`config.mk`:
```
export PLATFORM = ihp-sg13g2
export DESIGN_NAME = score_display
export DESIGN_NICKNAME = d
export VERILOG_FILES = /design/src/rtl/score_display.sv
export SDC_FILE = /design/constraint.sdc
export NUM_CORES = 1
export LEC_CHECK = 0
export BUFFER_PORTS_ARGS = -buffer_cell sg13g2_buf_2
export CAP_MARGIN = 10
export CORE_ASPECT_RATIO = 1.25
export CORE_UTILIZATION = 45
export DETAILED_ROUTE_END_ITERATION = 10
export PLACE_DENSITY_LB_ADDON = 0.2
export SLEW_MARGIN = 10
export SYNTH_ARGS = -nofsm -noshare
export SYNTH_HDL_FRONTEND = slang
export SYNTH_SLANG_ARGS = --single-unit
```
`constraint.sdc`:
```
create_clock -name clk -period 2.6 [get_ports clk]
set_input_delay 0.26 -clock clk [delete_from_list [all_inputs] [get_ports clk]]
set_output_delay 0.26 -clock clk [all_outputs]
set_load 0.01 [all_outputs]
```
`src/rtl/score_display.sv`:
```
// Binary-to-decimal seven-segment driver: sequential double-dabble conversion behind a load
// handshake, with overflow dashes, leading-zero blanking and blink masking on the HEX outputs.
module score_display #(
    parameter int unsigned DIGITS    = 2,
    parameter int unsigned WIDTH     = 8,
    parameter int unsigned BLINK_DIV = 25000000
) (
    input  logic                  clk,
    input  logic                  reset_n,
    input  logic [WIDTH-1:0]      value,
    input  logic                  load,
    input  logic                  blank_lz,
    input  logic                  blink,
    output logic                  busy,
    output logic                  done,
    output logic                  overflow,
    output logic [7*DIGITS-1:0]   hex
);

    function automatic int unsigned pow10(input int unsigned n);
        int unsigned p;
        p = 1;
        for (int unsigned i = 0; i < n; i++) begin
            p = p * 10;
        end
        return p;
    endfunction

    function automatic logic [6:0] seg_decode(input logic [3:0] nib);
        logic [6:0] s;
        case (nib)
            4'd0:    s = 7'b1000000;
            4'd1:    s = 7'b1111001;
            4'd2:    s = 7'b0100100;
            4'd3:    s = 7'b0110000;
            4'd4:    s = 7'b0011001;
            4'd5:    s = 7'b0010010;
            4'd6:    s = 7'b0000010;
            4'd7:    s = 7'b1111000;
            4'd8:    s = 7'b0000000;
            4'd9:    s = 7'b0010000;
            default: s = 7'b1111111;
        endcase
        return s;
    endfunction

    localparam int unsigned LIMIT = pow10(DIGITS);
    // When every WIDTH-bit value fits in DIGITS digits the overflow flag can never set.
    localparam bit OVF_POSSIBLE = (64'd1 << WIDTH) > 64'(LIMIT);
    localparam int unsigned CW = $clog2(WIDTH + 1);
    localparam int unsigned BW = $clog2(BLINK_DIV + 1);
    localparam int unsigned BCDW = 4 * DIGITS;

    typedef enum logic [1:0] {StIdle, StConv, StCommit} state_t;

    state_t              state_q, state_d;
    logic [WIDTH-1:0]    shreg_q, shreg_d;
    logic [BCDW-1:0]     bcd_q, bcd_d, bcd_adj;
    logic [CW-1:0]       cnt_q, cnt_d;
    logic                ovf_pend_q, ovf_pend_d;
    logic [BCDW-1:0]     digits_q, digits_d;
    logic                overflow_q, overflow_d;
    logic                done_q, done_d;
    logic [7*DIGITS-1:0] hex_q, hex_d;
    logic [BW-1:0]       bcnt_q, bcnt_d;
    logic                phase_q, phase_d;
    logic [31:0]         value_ext;
    logic                nonzero_above;
    logic [3:0]          nib;
    logic [6:0]          seg;

    assign value_ext = 32'(value);

    always_comb begin
        bcd_adj = bcd_q;
        for (int i = 0; i < int'(DIGITS); i++) begin
            if (bcd_q[4*i +: 4] >= 4'd5) begin
                bcd_adj[4*i +: 4] = bcd_q[4*i +: 4] + 4'd3;
            end
        end
    end

    always_comb begin
        state_d    = state_q;
        shreg_d    = shreg_q;
        bcd_d      = bcd_q;
        cnt_d      = cnt_q;
        ovf_pend_d = ovf_pend_q;
        digits_d   = digits_q;
        overflow_d = overflow_q;
        done_d     = 1'b0;
        unique case (state_q)
            StIdle: begin
                if (load) begin
                    shreg_d    = value;
                    bcd_d      = '0;
                    cnt_d      = '0;
                    ovf_pend_d = OVF_POSSIBLE && (value_ext >= LIMIT);
                    state_d    = StConv;
                end
            end
            StConv: begin
                {bcd_d, shreg_d} = {bcd_adj[BCDW-2:0], shreg_q, 1'b0};
                cnt_d = cnt_q + CW'(1);
                if (cnt_q == CW'(WIDTH - 1)) begin
                    state_d = StCommit;
                end
            end
            StCommit: begin
                digits_d   = bcd_q;
                overflow_d = ovf_pend_q;
                done_d     = 1'b1;
                state_d    = StIdle;
            end
            default: state_d = StIdle;
        endcase
    end

    always_comb begin
        if (bcnt_q == BW'(BLINK_DIV - 1)) begin
            bcnt_d  = '0;
            phase_d = ~phase_q;
        end else begin
            bcnt_d  = bcnt_q + BW'(1);
            phase_d = phase_q;
        end
    end

    // Walk from the most significant digit so leading-zero status is known per digit.
    always_comb begin
        hex_d         = '1;
        nonzero_above = 1'b0;
        nib           = '0;
        seg           = '1;
        for (int i = int'(DIGITS) - 1; i >= 0; i--) begin
            nib           = digits_q[4*i +: 4];
            nonzero_above = nonzero_above | (nib != 4'd0);
            seg           = seg_decode(nib);
            if (blank_lz && (i > 0) && !nonzero_above) begin
                seg = 7'b1111111;
            end
            if (overflow_q) begin
                seg = 7'b0111111;
            end
            if (blink && phase_q) begin
                seg = 7'b1111111;
            end
            hex_d[7*i +: 7] = seg;
        end
    end

    always_ff @(posedge clk or negedge reset_n) begin
        if (!reset_n) begin
            state_q    <= StIdle;
            shreg_q    <= '0;
            bcd_q      <= '0;
            cnt_q      <= '0;
            ovf_pend_q <= 1'b0;
            digits_q   <= '0;
            overflow_q <= 1'b0;
            done_q     <= 1'b0;
            hex_q      <= '1;
            bcnt_q     <= '0;
            phase_q    <= 1'b0;
        end else begin
            state_q    <= state_d;
            shreg_q    <= shreg_d;
            bcd_q      <= bcd_d;
            cnt_q      <= cnt_d;
            ovf_pend_q <= ovf_pend_d;
            digits_q   <= digits_d;
            overflow_q <= overflow_d;
            done_q     <= done_d;
            hex_q      <= hex_d;
            bcnt_q     <= bcnt_d;
            phase_q    <= phase_d;
        end
    end

    assign busy     = (state_q != StIdle);
    assign done     = done_q;
    assign overflow = overflow_q;
    assign hex      = hex_q;

endmodule

```
==> metrics.sh, run 1 <==
GRT_PASS1_VIAS=2683
FIN_TNS_SETUP_PS=0
SYN_AREA_PER_CELL_UM2=17.4
TIGHTESTPINTRANSITION_PS=317
GLOBALPLACE.CONGESTION=0.485
DRT_DRC_VIOLATIONS_LEFT=0
CP_SLOWEST_CELL='sg13g2_nor4_2'
SYNTHDISTINCTLIBCELLS=29
ROWS=34
FINAL_PERIOD_MINUS_WORST_SETUP_SLACK_PS=1390
DIODES=0
FP.COREAREA_MM2=0.0136
CTS_REPAIR_RESIZE_COUNT=0
FLOORPLAN.TAPCELLS=0
NUMBER_OF_MAX_FANOUT_VIOLATIONS_IN_THE_FINAL_REPORT=1
WORST-ENDPOINT-REQUIRED_PS=2800
CLK_ROOT_BUFFER_CELL='sg13g2_buf_4'
MAX_STAGE_DELAY_PS=330
CELLS_TAKING_THE_MOST_AREA_AFTER_SYNTHESIS='sg13g2_dfrbpq_1 (56%), sg13g2_o21ai_1 (5.8%), sg13g2_a21oi_1 (4.5%)'
NETLIST_INSTANCES=367
YOSYS_REGISTER_BITS=73
SYNTH-WARNING-COUNT=1
RSZ0062_AT_GRT='false'
CRIT_PATH_START_KIND='register'
CRITICAL_PATH_CLASS='reg2reg'
ROUTED_VIA_DENSITY=6.13
VIOLATIONS_IN_THE_FINAL_REPORTS='fanout limit'
PEAK_SUPPLY_DROP_V=0.00563
SYNTH_AREA_MM2=0.00638
IO_PORT_BUFS=29
DETAILED_PLACE_HPWL_MM=6.64
FMAX_GHz=0.722
ARRIVAL_PS=1590
POWER_DENSITY_mW_PER_MM2=481
ANTENNA_LEFT=0
MAX-SLEW-MARGIN-REL_PCT=87.3
YOSYSSEQAREASHARE_PCT=56.0
CLOCK_SINKS=73
SYNTHTOLAYOUTAREAGROWTH_PCT=11.7
DRV_SLEW=0
MAXIMUM_NUMBER_OF_PINS_ON_ONE_NET_BEFORE_GLOBAL_ROUTE_REPAIR=17
POST-SYNTH-TOP-AREA-FRACTION_PCT=56.0
LAYOUT.CELL_AREA.NON_FILLER_MM2=0.00713
GRT_PASS1_WL_MM=15.3
DIE_HEIGHT_UM=168
STATUS='complete, but fails checks'
GRT_REMAINING_OVERFLOW=0
GRTUSAGETOTAL_PCT=5.55
POSTCTSSETUPREPAIRBUFS=0
CTSHOLDBUFFERS=0
FIRSTDRTPASSITERS=4
CTS_BUFFERS=17
ROUTE.VIAS.TOTAL=2642
FINAL_NETS=439
CTS_MAX_PATH_BUFFERS=2
FINALPOWER_W=0.00343
CLKSLEWWORSTSETUPHOLDPATHS_PS=30
POST_ROUTE_CELLS_DRIVE_ABOVE_1_SHARE_PCT=11.1
DIE_WIDTH_UM=142
FILLERINSTANCES=778
SYNTHDOMINANTAREACELLTYPE='sg13g2_dfrbpq_1'
CP_CELL_SEQUENCE='and4_1, nand3_1, nor4_2, buf_1, xor2_1'
HTREE_NUM_LEVELS=4
POST_DP_CELL_AREA_MM2=0.00670
HOLD_CLASS='in2reg'
FINAL-SETUP-VIOL-COUNT=0
CRITPATHCAPTURETYPE='register'
IO-PIN-COUNT=30
MAX-CAP-VIOLATIONS=0
SYNTH_FP_NETS=380
FINAL.SETUP_SKEW_PS=4.56
WIRE_PER_INST_UM=20.6
INITIAL_CORE_UTIL_PCT=46.8
INSERTION_DELAY_PS=330
SYNTHMOSTINSTANTIATEDCELL='sg13g2_dfrbpq_1'
FINAL.PERIOD_UTILIZATION_PCT=53.3
TOTALWIRELENGTH_MM=8.89
TRITONCTS='done'
HOLD_SLACK_PS=93.4
NETLIST_TOP_CELLS_COUNT='sg13g2_dfrbpq_1 (73), sg13g2_o21ai_1 (41), sg13g2_a21oi_1 (32), sg13g2_inv_1 (32), sg13g2_nand2_1 (30)'
ANTENNA_FOUND_INITIAL=0
POSTSYNTH.TOPFLOPCELL='sg13g2_dfrbpq_1'
LEAKAGEPOWER_nW=441
DIE-AREA_MM2=0.0238
FINAL_HOLD_VIOL_COUNT=0
TIMING.CRITICAL_PATH.FANOUT_MAX=7
INITIALDRTVIOLATIONCOUNT=154
layout by cell type, fill, tap and decap left out, types with 8 or more instances in the layout:
cell type / count
sg13g2_a21o_1: 8
sg13g2_a21oi_1: 32
sg13g2_a22oi_1: 15
sg13g2_buf_1: 28
sg13g2_buf_2: 29
sg13g2_buf_8: 16
sg13g2_dfrbpq_1: 73
sg13g2_inv_1: 39
sg13g2_nand2_1: 30
sg13g2_nand3_1: 11
sg13g2_nand4_1: 8
sg13g2_nor2_1: 17
sg13g2_nor3_1: 8
sg13g2_o21ai_1: 41
sg13g2_or3_1: 8
sg13g2_xnor2_1: 14
layer usage:
layer   track usage, %  vias to the layer above  wire (um)
Metal4               0                        2         99
Metal1               -                     1453          -
Metal2            13.3                     1170       4750
Metal5               0                        -          7
Metal3            9.28                       17       4030
cells by family after synthesis:
| logic type | count (synthesis) | share of synthesized area (%) |
|---|---|---|
| AND/OR/NAND/NOR | 122 | 18.0 |
| AO/OA/AOI/OAI | 99 | 15.2 |
| flip-flops | 73 | 56.0 |
| buffers and inverters | 49 | 5.03 |
| XOR/XNOR | 19 | 4.32 |
| multiplexers | 5 | 1.42 |
worst max-delay path: cells and delay by family (launching register included):
kind	cells	cell delay, ps
XOR/XNOR	1	120
buffers and inverters	1	230
flip-flops	1	230
AND/OR/NAND/NOR	3	680
through the flow:
step	worst slack [ps]	instances	utilization, %
finish	1210	431	52.3
global route	1070	431	52.3
CTS	1210	431	52.3
detailed placement	1220	407	49.2
global placement	1290	407	49.2
floorplan	1550	367	-
area by class of cell:
type | instances | area, um^2 | area share [%]
Multi-Input combinational cell | 245 | 2490 | 34.9
Clock buffer | 17 | 392 | 5.49
Sequential cell | 73 | 3580 | 50.1
Timing Repair Buffer | 57 | 466 | 6.54
Inverter | 32 | 174 | 2.44
Clock inverter | 7 | 38.1 | 0.534
flip-flops by register name, summed over array words and instances, names as in the netlist, 2 cells and up:
name / cells
bcnt_q: 25
hex: 14
bcd_q: 8
digits_q: 8
shreg_q: 8
cnt_q: 4
state_q: 2
power by group:
| part | switching (W) | internal (W) |
|---|---|---|
| logic | 0.000346 | 0.000309 |
| registers | 0.000136 | 0.00189 |
| clock network | 0.000284 | 0.000471 |
path summary, 6_finish.rpt:
kind | start | end | slack [ps] | cells past startpoint
hold reg to reg | shreg_q[6] | shreg_q[6] | 290 | 2
setup / recovery | bcnt_q[1] | phase_q | 1210 | 5
hold / removal | blink | hex[6] | 90 | 2
setup reg to reg | bcnt_q[1] | phase_q | 1210 | 5
min in group asynchronous | reset_n | bcd_q[5] | 160 | 1
max in group asynchronous | reset_n | bcnt_q[16] | 1700 | 4
(Power assumes the default switching activity.)
==> run 2, diff against run 1 <==
==> constraint.sdc (replaced) <==
create_clock -name clk -period 1.3 [get_ports clk]
set_input_delay 0.13 -clock clk [delete_from_list [all_inputs] [get_ports clk]]
set_output_delay 0.13 -clock clk [all_outputs]
set_load 0.01 [all_outputs]
==> metrics.sh, run 2 (synthesized netlist as in run 1, its figures left out) <==
MAX-SLEW-MARGIN-REL_PCT=85.2
FP.COREAREA_MM2=0.0136
RSZ0062_AT_GRT='false'
LEAKAGEPOWER_nW=430
LAYOUT_COMMONEST_CELL='sg13g2_dfrbpq_1'
CLOCK_SINKS=73
CRIT_PATH_START_KIND='register'
POST_ROUTE_CELLS_DRIVE_ABOVE_1_SHARE_PCT=12.6
LAYOUT.CELL_AREA.NON_FILLER_MM2=0.00731
ROWS=34
DRT_DRC_VIOLATIONS_LEFT=0
INITIAL_CORE_UTIL_PCT=46.8
DIE_WIDTH_UM=142
FINAL_HOLD_VIOL_COUNT=0
ANTENNA_FOUND_INITIAL=0
IO_PORT_BUFS=29
MAXIMUM_NUMBER_OF_PINS_ON_ONE_NET_BEFORE_GLOBAL_ROUTE_REPAIR=17
FINAL.PERIOD_UTILIZATION_PCT=90.6
HTREE_NUM_LEVELS=4
POST-PLACE-CELLS=414
ROUTE.VIAS.TOTAL=2761
HOLD_CLASS='in2reg'
ANTENNA_LEFT=0
TOTALWIRELENGTH_MM=9.15
WIRE_PER_INST_UM=20.6
FINAL-SETUP-VIOL-COUNT=0
FINAL.SETUP_SKEW_PS=3.38
CLK_ROOT_BUFFER_CELL='sg13g2_buf_4'
GRT_REMAINING_OVERFLOW=0
FIN_TNS_SETUP_PS=0
FINISH.UTILIZATION_PCT=53.6
NUMBER_OF_MAX_FANOUT_VIOLATIONS_IN_THE_FINAL_REPORT=1
FINAL_CELL_MIX='sg13g2_dfrbpq_1 (73), sg13g2_o21ai_1 (41), sg13g2_inv_1 (39)'
POWER_DENSITY_mW_PER_MM2=943
TRITONCTS='done'
TIGHTESTPINTRANSITION_PS=372
TIMING.CRITICAL_PATH.FANOUT_MAX=8
CTS_BUFFERS=17
CRITICAL_PATH_CLASS='reg2reg'
DRV_SLEW=0
CTS_MAX_PATH_BUFFERS=2
GLOBALPLACE.CONGESTION=0.482
DETAILED_PLACE_HPWL_MM=6.69
GRTUSAGETOTAL_PCT=5.61
PEAK_SUPPLY_DROP_V=0.0117
DIODES=0
FIRSTDRTPASSITERS=4
FLIP_FLOP_COUNT_OF_THE_LARGEST_REGISTER_AFTER_LAYOUT=25
VIOLATIONS_IN_THE_FINAL_REPORTS='fanout limit'
INSTANCES_NO_FILL=445
DIE_HEIGHT_UM=168
FMAX_GHz=0.849
INITIALDRTVIOLATIONCOUNT=138
ARRIVAL_PS=1380
DIE-AREA_MM2=0.0238
FINAL_NETS=453
ROUTED_VIA_DENSITY=6.20
SYNTHTOLAYOUTAREAGROWTH_PCT=14.6
POST_DP_CELL_AREA_MM2=0.00679
IO-PIN-COUNT=30
CRITPATHCAPTURETYPE='register'
MAX-CAP-VIOLATIONS=0
FINALPOWER_W=0.00689
TOP_REGISTER='bcnt_q'
INSERTION_DELAY_PS=330
GRT_PASS1_VIAS=2720
WORST-ENDPOINT-REQUIRED_PS=1510
STATUS='complete, but fails checks'
FINAL_PERIOD_MINUS_WORST_SETUP_SLACK_PS=1180
CLKSLEWWORSTSETUPHOLDPATHS_PS=30
FLOORPLAN.TAPCELLS=0
GRT_PASS1_WL_MM=15.5
[run 2: layer usage]
metal / global-route usage, % / routed length (um) / up-vias
Metal5: 0 / 0 / -
Metal1: - / - / 1488
Metal3: 9.02 / 4080 / 55
Metal2: 13.9 / 4830 / 1218
Metal4: 0 / 238 / 0
[run 2: critical path: stages (launching register included)]
cell             delay, ps
sg13g2_dfrbpq_1        240
sg13g2_nand4_1         190
sg13g2_or4_1           340
sg13g2_buf_1           110
sg13g2_o21ai_1         100
sg13g2_a21oi_1          80
[run 2: timing repair]
| action | in CTS | in global routing |
|---|---|---|
| hold buffers | 3 | 2 |
| endpoints found under the setup margin | 0 | 2 |
| setup buffers | 0 | 2 |
| endpoints found under the hold margin | 4 | 2 |
| gates resized for setup | 0 | 0 |
[run 2: final timing paths]
path                       slack, ps  startpoint  cells after the start         end
max                              120   bcnt_q[6]                      5  bcnt_q[21]
min                               20    value[6]                      3  shreg_q[6]
max reg2reg                      120   bcnt_q[6]                      5  bcnt_q[21]
min reg2reg                      280  shreg_q[5]                      2  shreg_q[5]
max in group asynchronous        820     reset_n                      3   bcnt_q[1]
min in group asynchronous         50     reset_n                      1    bcd_q[1]
[run 2: cell type report]
cell class	instances	area, um^2
multi-input cells	245	2490
repair buffers	71	648
fillers	769	6320
flip-flops and latches	73	3580
inverters	32	174
clock buffers	17	392
clock inverters	7	38.1
[run 2: power by group]
part / total [W] / internal, W / switching [W]
clock network: 0.00151 / 0.000941 / 0.000566
registers: 0.00405 / 0.00378 / 0.000273
logic: 0.00134 / 0.000642 / 0.000696
total: 0.00689 / 0.00536 / 0.00153
[run 2: through the flow]
step                      hold slack, ps  setup slack, ps
after floorplan                      206              248
after global routing               0.655             29.3
after global placement               278              139
final                               19.9              122
after detailed placement             278             56.8
after CTS                           4.54             56.9
==> run 3, diff against run 2 <==
--- a/config.mk
+++ b/config.mk
@@ -5,11 +5,11 @@
 export SDC_FILE = /design/constraint.sdc
 export NUM_CORES = 1
 export LEC_CHECK = 0
-export BUFFER_PORTS_ARGS = -buffer_cell sg13g2_buf_2
 export CAP_MARGIN = 10
 export CORE_ASPECT_RATIO = 1.25
 export CORE_UTILIZATION = 45
 export DETAILED_ROUTE_END_ITERATION = 10
+export DONT_BUFFER_PORTS = 1
 export PLACE_DENSITY_LB_ADDON = 0.2
 export SLEW_MARGIN = 10
 export SYNTH_ARGS = -nofsm -noshare
==> metrics.sh, run 3 (synthesized netlist as in run 1, its figures left out) <==
FLIP_FLOP_COUNT_OF_THE_LARGEST_REGISTER_AFTER_LAYOUT=25
INITIAL_CORE_UTIL_PCT=46.8
DETAILED_PLACE_HPWL_MM=6.15
PLACE_WS_PS=90.7
RSZ0062_AT_GRT='false'
ANTENNA_LEFT=0
CP_SLOWEST_CELL='sg13g2_nor4_2'
TIGHTESTPINTRANSITION_PS=284
CTSHOLDBUFFERS=9
NUMBER_OF_MAX_FANOUT_VIOLATIONS_IN_THE_FINAL_REPORT=1
DIODES=0
CRIT_PATH_START_KIND='register'
FLOORPLAN.TAPCELLS=0
ARRIVAL_PS=1380
CLOCK_SINKS=73
INITIALDRTVIOLATIONCOUNT=112
GRT_PASS1_VIAS=2499
FMAX_GHz=0.853
GRTUSAGETOTAL_PCT=5.51
ROUTE.METAL4.WL_UM=286
TOTALWIRELENGTH_MM=9.06
PEAK_SUPPLY_DROP_V=0.00735
HIGHEST-SIGNAL-LAYER='Metal4'
FIRSTDRTPASSITERS=4
WORST-ENDPOINT-REQUIRED_PS=1510
FILLERINSTANCES=768
FINAL_HOLD_VIOL_COUNT=73
FINAL.SETUP_SKEW_PS=6.66
ROUTE.VIAS.TOTAL=2609
ANTENNA_FOUND_INITIAL=0
ROUTEDLENGTHMETAL2_MM=4.66
FINAL-SETUP-VIOL-COUNT=0
FINAL_NETS=413
DIE_WIDTH_UM=142
LAYOUT_COMMONEST_CELL='sg13g2_dfrbpq_1'
GRT_PASS1_WL_MM=14.8
FIN_TNS_SETUP_PS=0
WL_METAL3_MM=4.11
SYNTHTOLAYOUTAREAGROWTH_PCT=9.35
WIRE_PER_INST_UM=22.4
MULTI_INPUT_COMBINATIONAL_CELL_AREA_MM2=0.00249
CRITICAL_PATH.TOP_DELAY_FAMILY='simple AND/OR/NAND/NOR gates'
DIE_HEIGHT_UM=168
FINAL.PERIOD_UTILIZATION_PCT=90.1
CLK_ROOT_BUFFER_CELL='sg13g2_buf_4'
IO_PORT_BUFS=0
CTS_BUFFERS=17
INSERTION_DELAY_PS=330
GLOBALPLACE.CONGESTION=0.488
CLKSLEWWORSTSETUPHOLDPATHS_PS=30
TRITONCTS='done'
ROWS=34
MAX-SLEW-MARGIN-REL_PCT=88.7
POSTLAYOUTSETUPSLACKWORST_PS=128
POWER_DENSITY_mW_PER_MM2=969
STATUS='complete, but fails checks'
GRT_REMAINING_OVERFLOW=0
CP_CELL_SEQUENCE='and4_1, nand3_1, nor4_2, buf_2, a21oi_1'
TOP_REGISTER='bcnt_q'
DRV_SLEW=0
FINAL_PERIOD_MINUS_WORST_SETUP_SLACK_PS=1170
CRITICAL_PATH.N_BUFFERS_INVERTERS=1
ROUTED_VIA_DENSITY=6.44
DIE-AREA_MM2=0.0238
MAXIMUM_NUMBER_OF_PINS_ON_ONE_NET_BEFORE_GLOBAL_ROUTE_REPAIR=74
VIOLATIONS_IN_THE_FINAL_REPORTS='hold timing, fanout limit'
TIMING.CRITICAL_PATH.FANOUT_MAX=7
MAX_STAGE_DELAY_PS=240
SEQCELLAREA_MM2=0.00358
HOLD_CLASS='in2async'
DRT_DRC_VIOLATIONS_LEFT=0
FP.COREAREA_MM2=0.0136
CTS_MAX_PATH_BUFFERS=2
FINAL_CELL_MIX='sg13g2_dfrbpq_1 (73), sg13g2_o21ai_1 (41), sg13g2_inv_1 (39)'
HOLD_SLACK_PS=-98.2
HTREE_NUM_LEVELS=4
CRITPATHCAPTURETYPE='register'
LEAKAGEPOWER_nW=453
CRITICAL_PATH_CLASS='reg2reg'
MAX-CAP-VIOLATIONS=0
IO-PIN-COUNT=30
POST_ROUTE_CELLS_DRIVE_ABOVE_1_SHARE_PCT=5.68
run 3: cell types whose count changed in the layout (fill, tap and decap cells not counted):
cell                  before  now
sg13g2_buf_8              17   16
sg13g2_buf_4               2    1
sg13g2_buf_2              35    4
sg13g2_buf_1              29   18
sg13g2_dlygate4sd3_1       5    9
run 3: layout make-up:
cell class	instances	share of cell area (%)
multi-input combinational	245	35.6
sequential	73	51.2
inverter	32	2.50
clock inverter	7	0.546
clock buffer	17	5.61
timing repair buffer	31	4.50
run 3: path summary, 6_finish.rpt:
check                            from          to  slack (ps)  depth (start not counted)
setup / recovery            bcnt_q[0]  bcnt_q[18]         130                          5
hold / removal                reset_n  shreg_q[5]        -100                          0
setup reg to reg            bcnt_q[0]  bcnt_q[18]         130                          5
hold reg to reg            ovf_pend_q  ovf_pend_q         290                          2
max in group asynchronous     reset_n    bcd_q[4]        1330                          0
min in group clk             blank_lz      hex[9]          30                          3
run 3: report_power, final:
part	total, W	internal (W)	switching [W]
Combinational	0.00119	0.000546	0.000639
Clock	0.00152	0.000942	0.000582
Sequential	0.00405	0.00378	0.000278
Total	0.00676	0.00526	0.00150
run 3: what timing repair did:
| item | in CTS | in global routing |
|---|---|---|
| endpoints found under the hold margin | 87 | 73 |
| resized for setup | 0 | 1 |
| setup buffers | 0 | 0 |
| setup endpoints to repair | 0 | 7 |
run 3: metal layers:
metal	vias up	track usage [%]
Metal3	57	8.83
Metal5	-	0
Metal1	1407	-
Metal2	1145	13.7
Metal4	0	0
run 3: stage by stage:
step | cells | area [um^2] | util, % | hold slack [ps] | total power, W
after global placement | 372 | 6400 | 47.0 | 213 | 0.00524
after CTS | 405 | 6980 | 51.2 | -89.3 | 0.00683
after detailed placement | 372 | 6400 | 47.0 | 212 | 0.00525
after floorplan | 367 | 6380 | - | 206 | 0.00497
after global routing | 405 | 6980 | 51.2 | -120 | 0.00712
final | 405 | 6980 | 51.2 | -98.2 | 0.00676
run 3: worst reg2reg max path, delay by kind of cell (launching register included):
kind / cells / stage delay [ps]
AND/OR/NAND/NOR: 3 / 590
flip-flops: 1 / 230
AO/OA/AOI/OAI: 1 / 50
buffers and inverters: 1 / 180
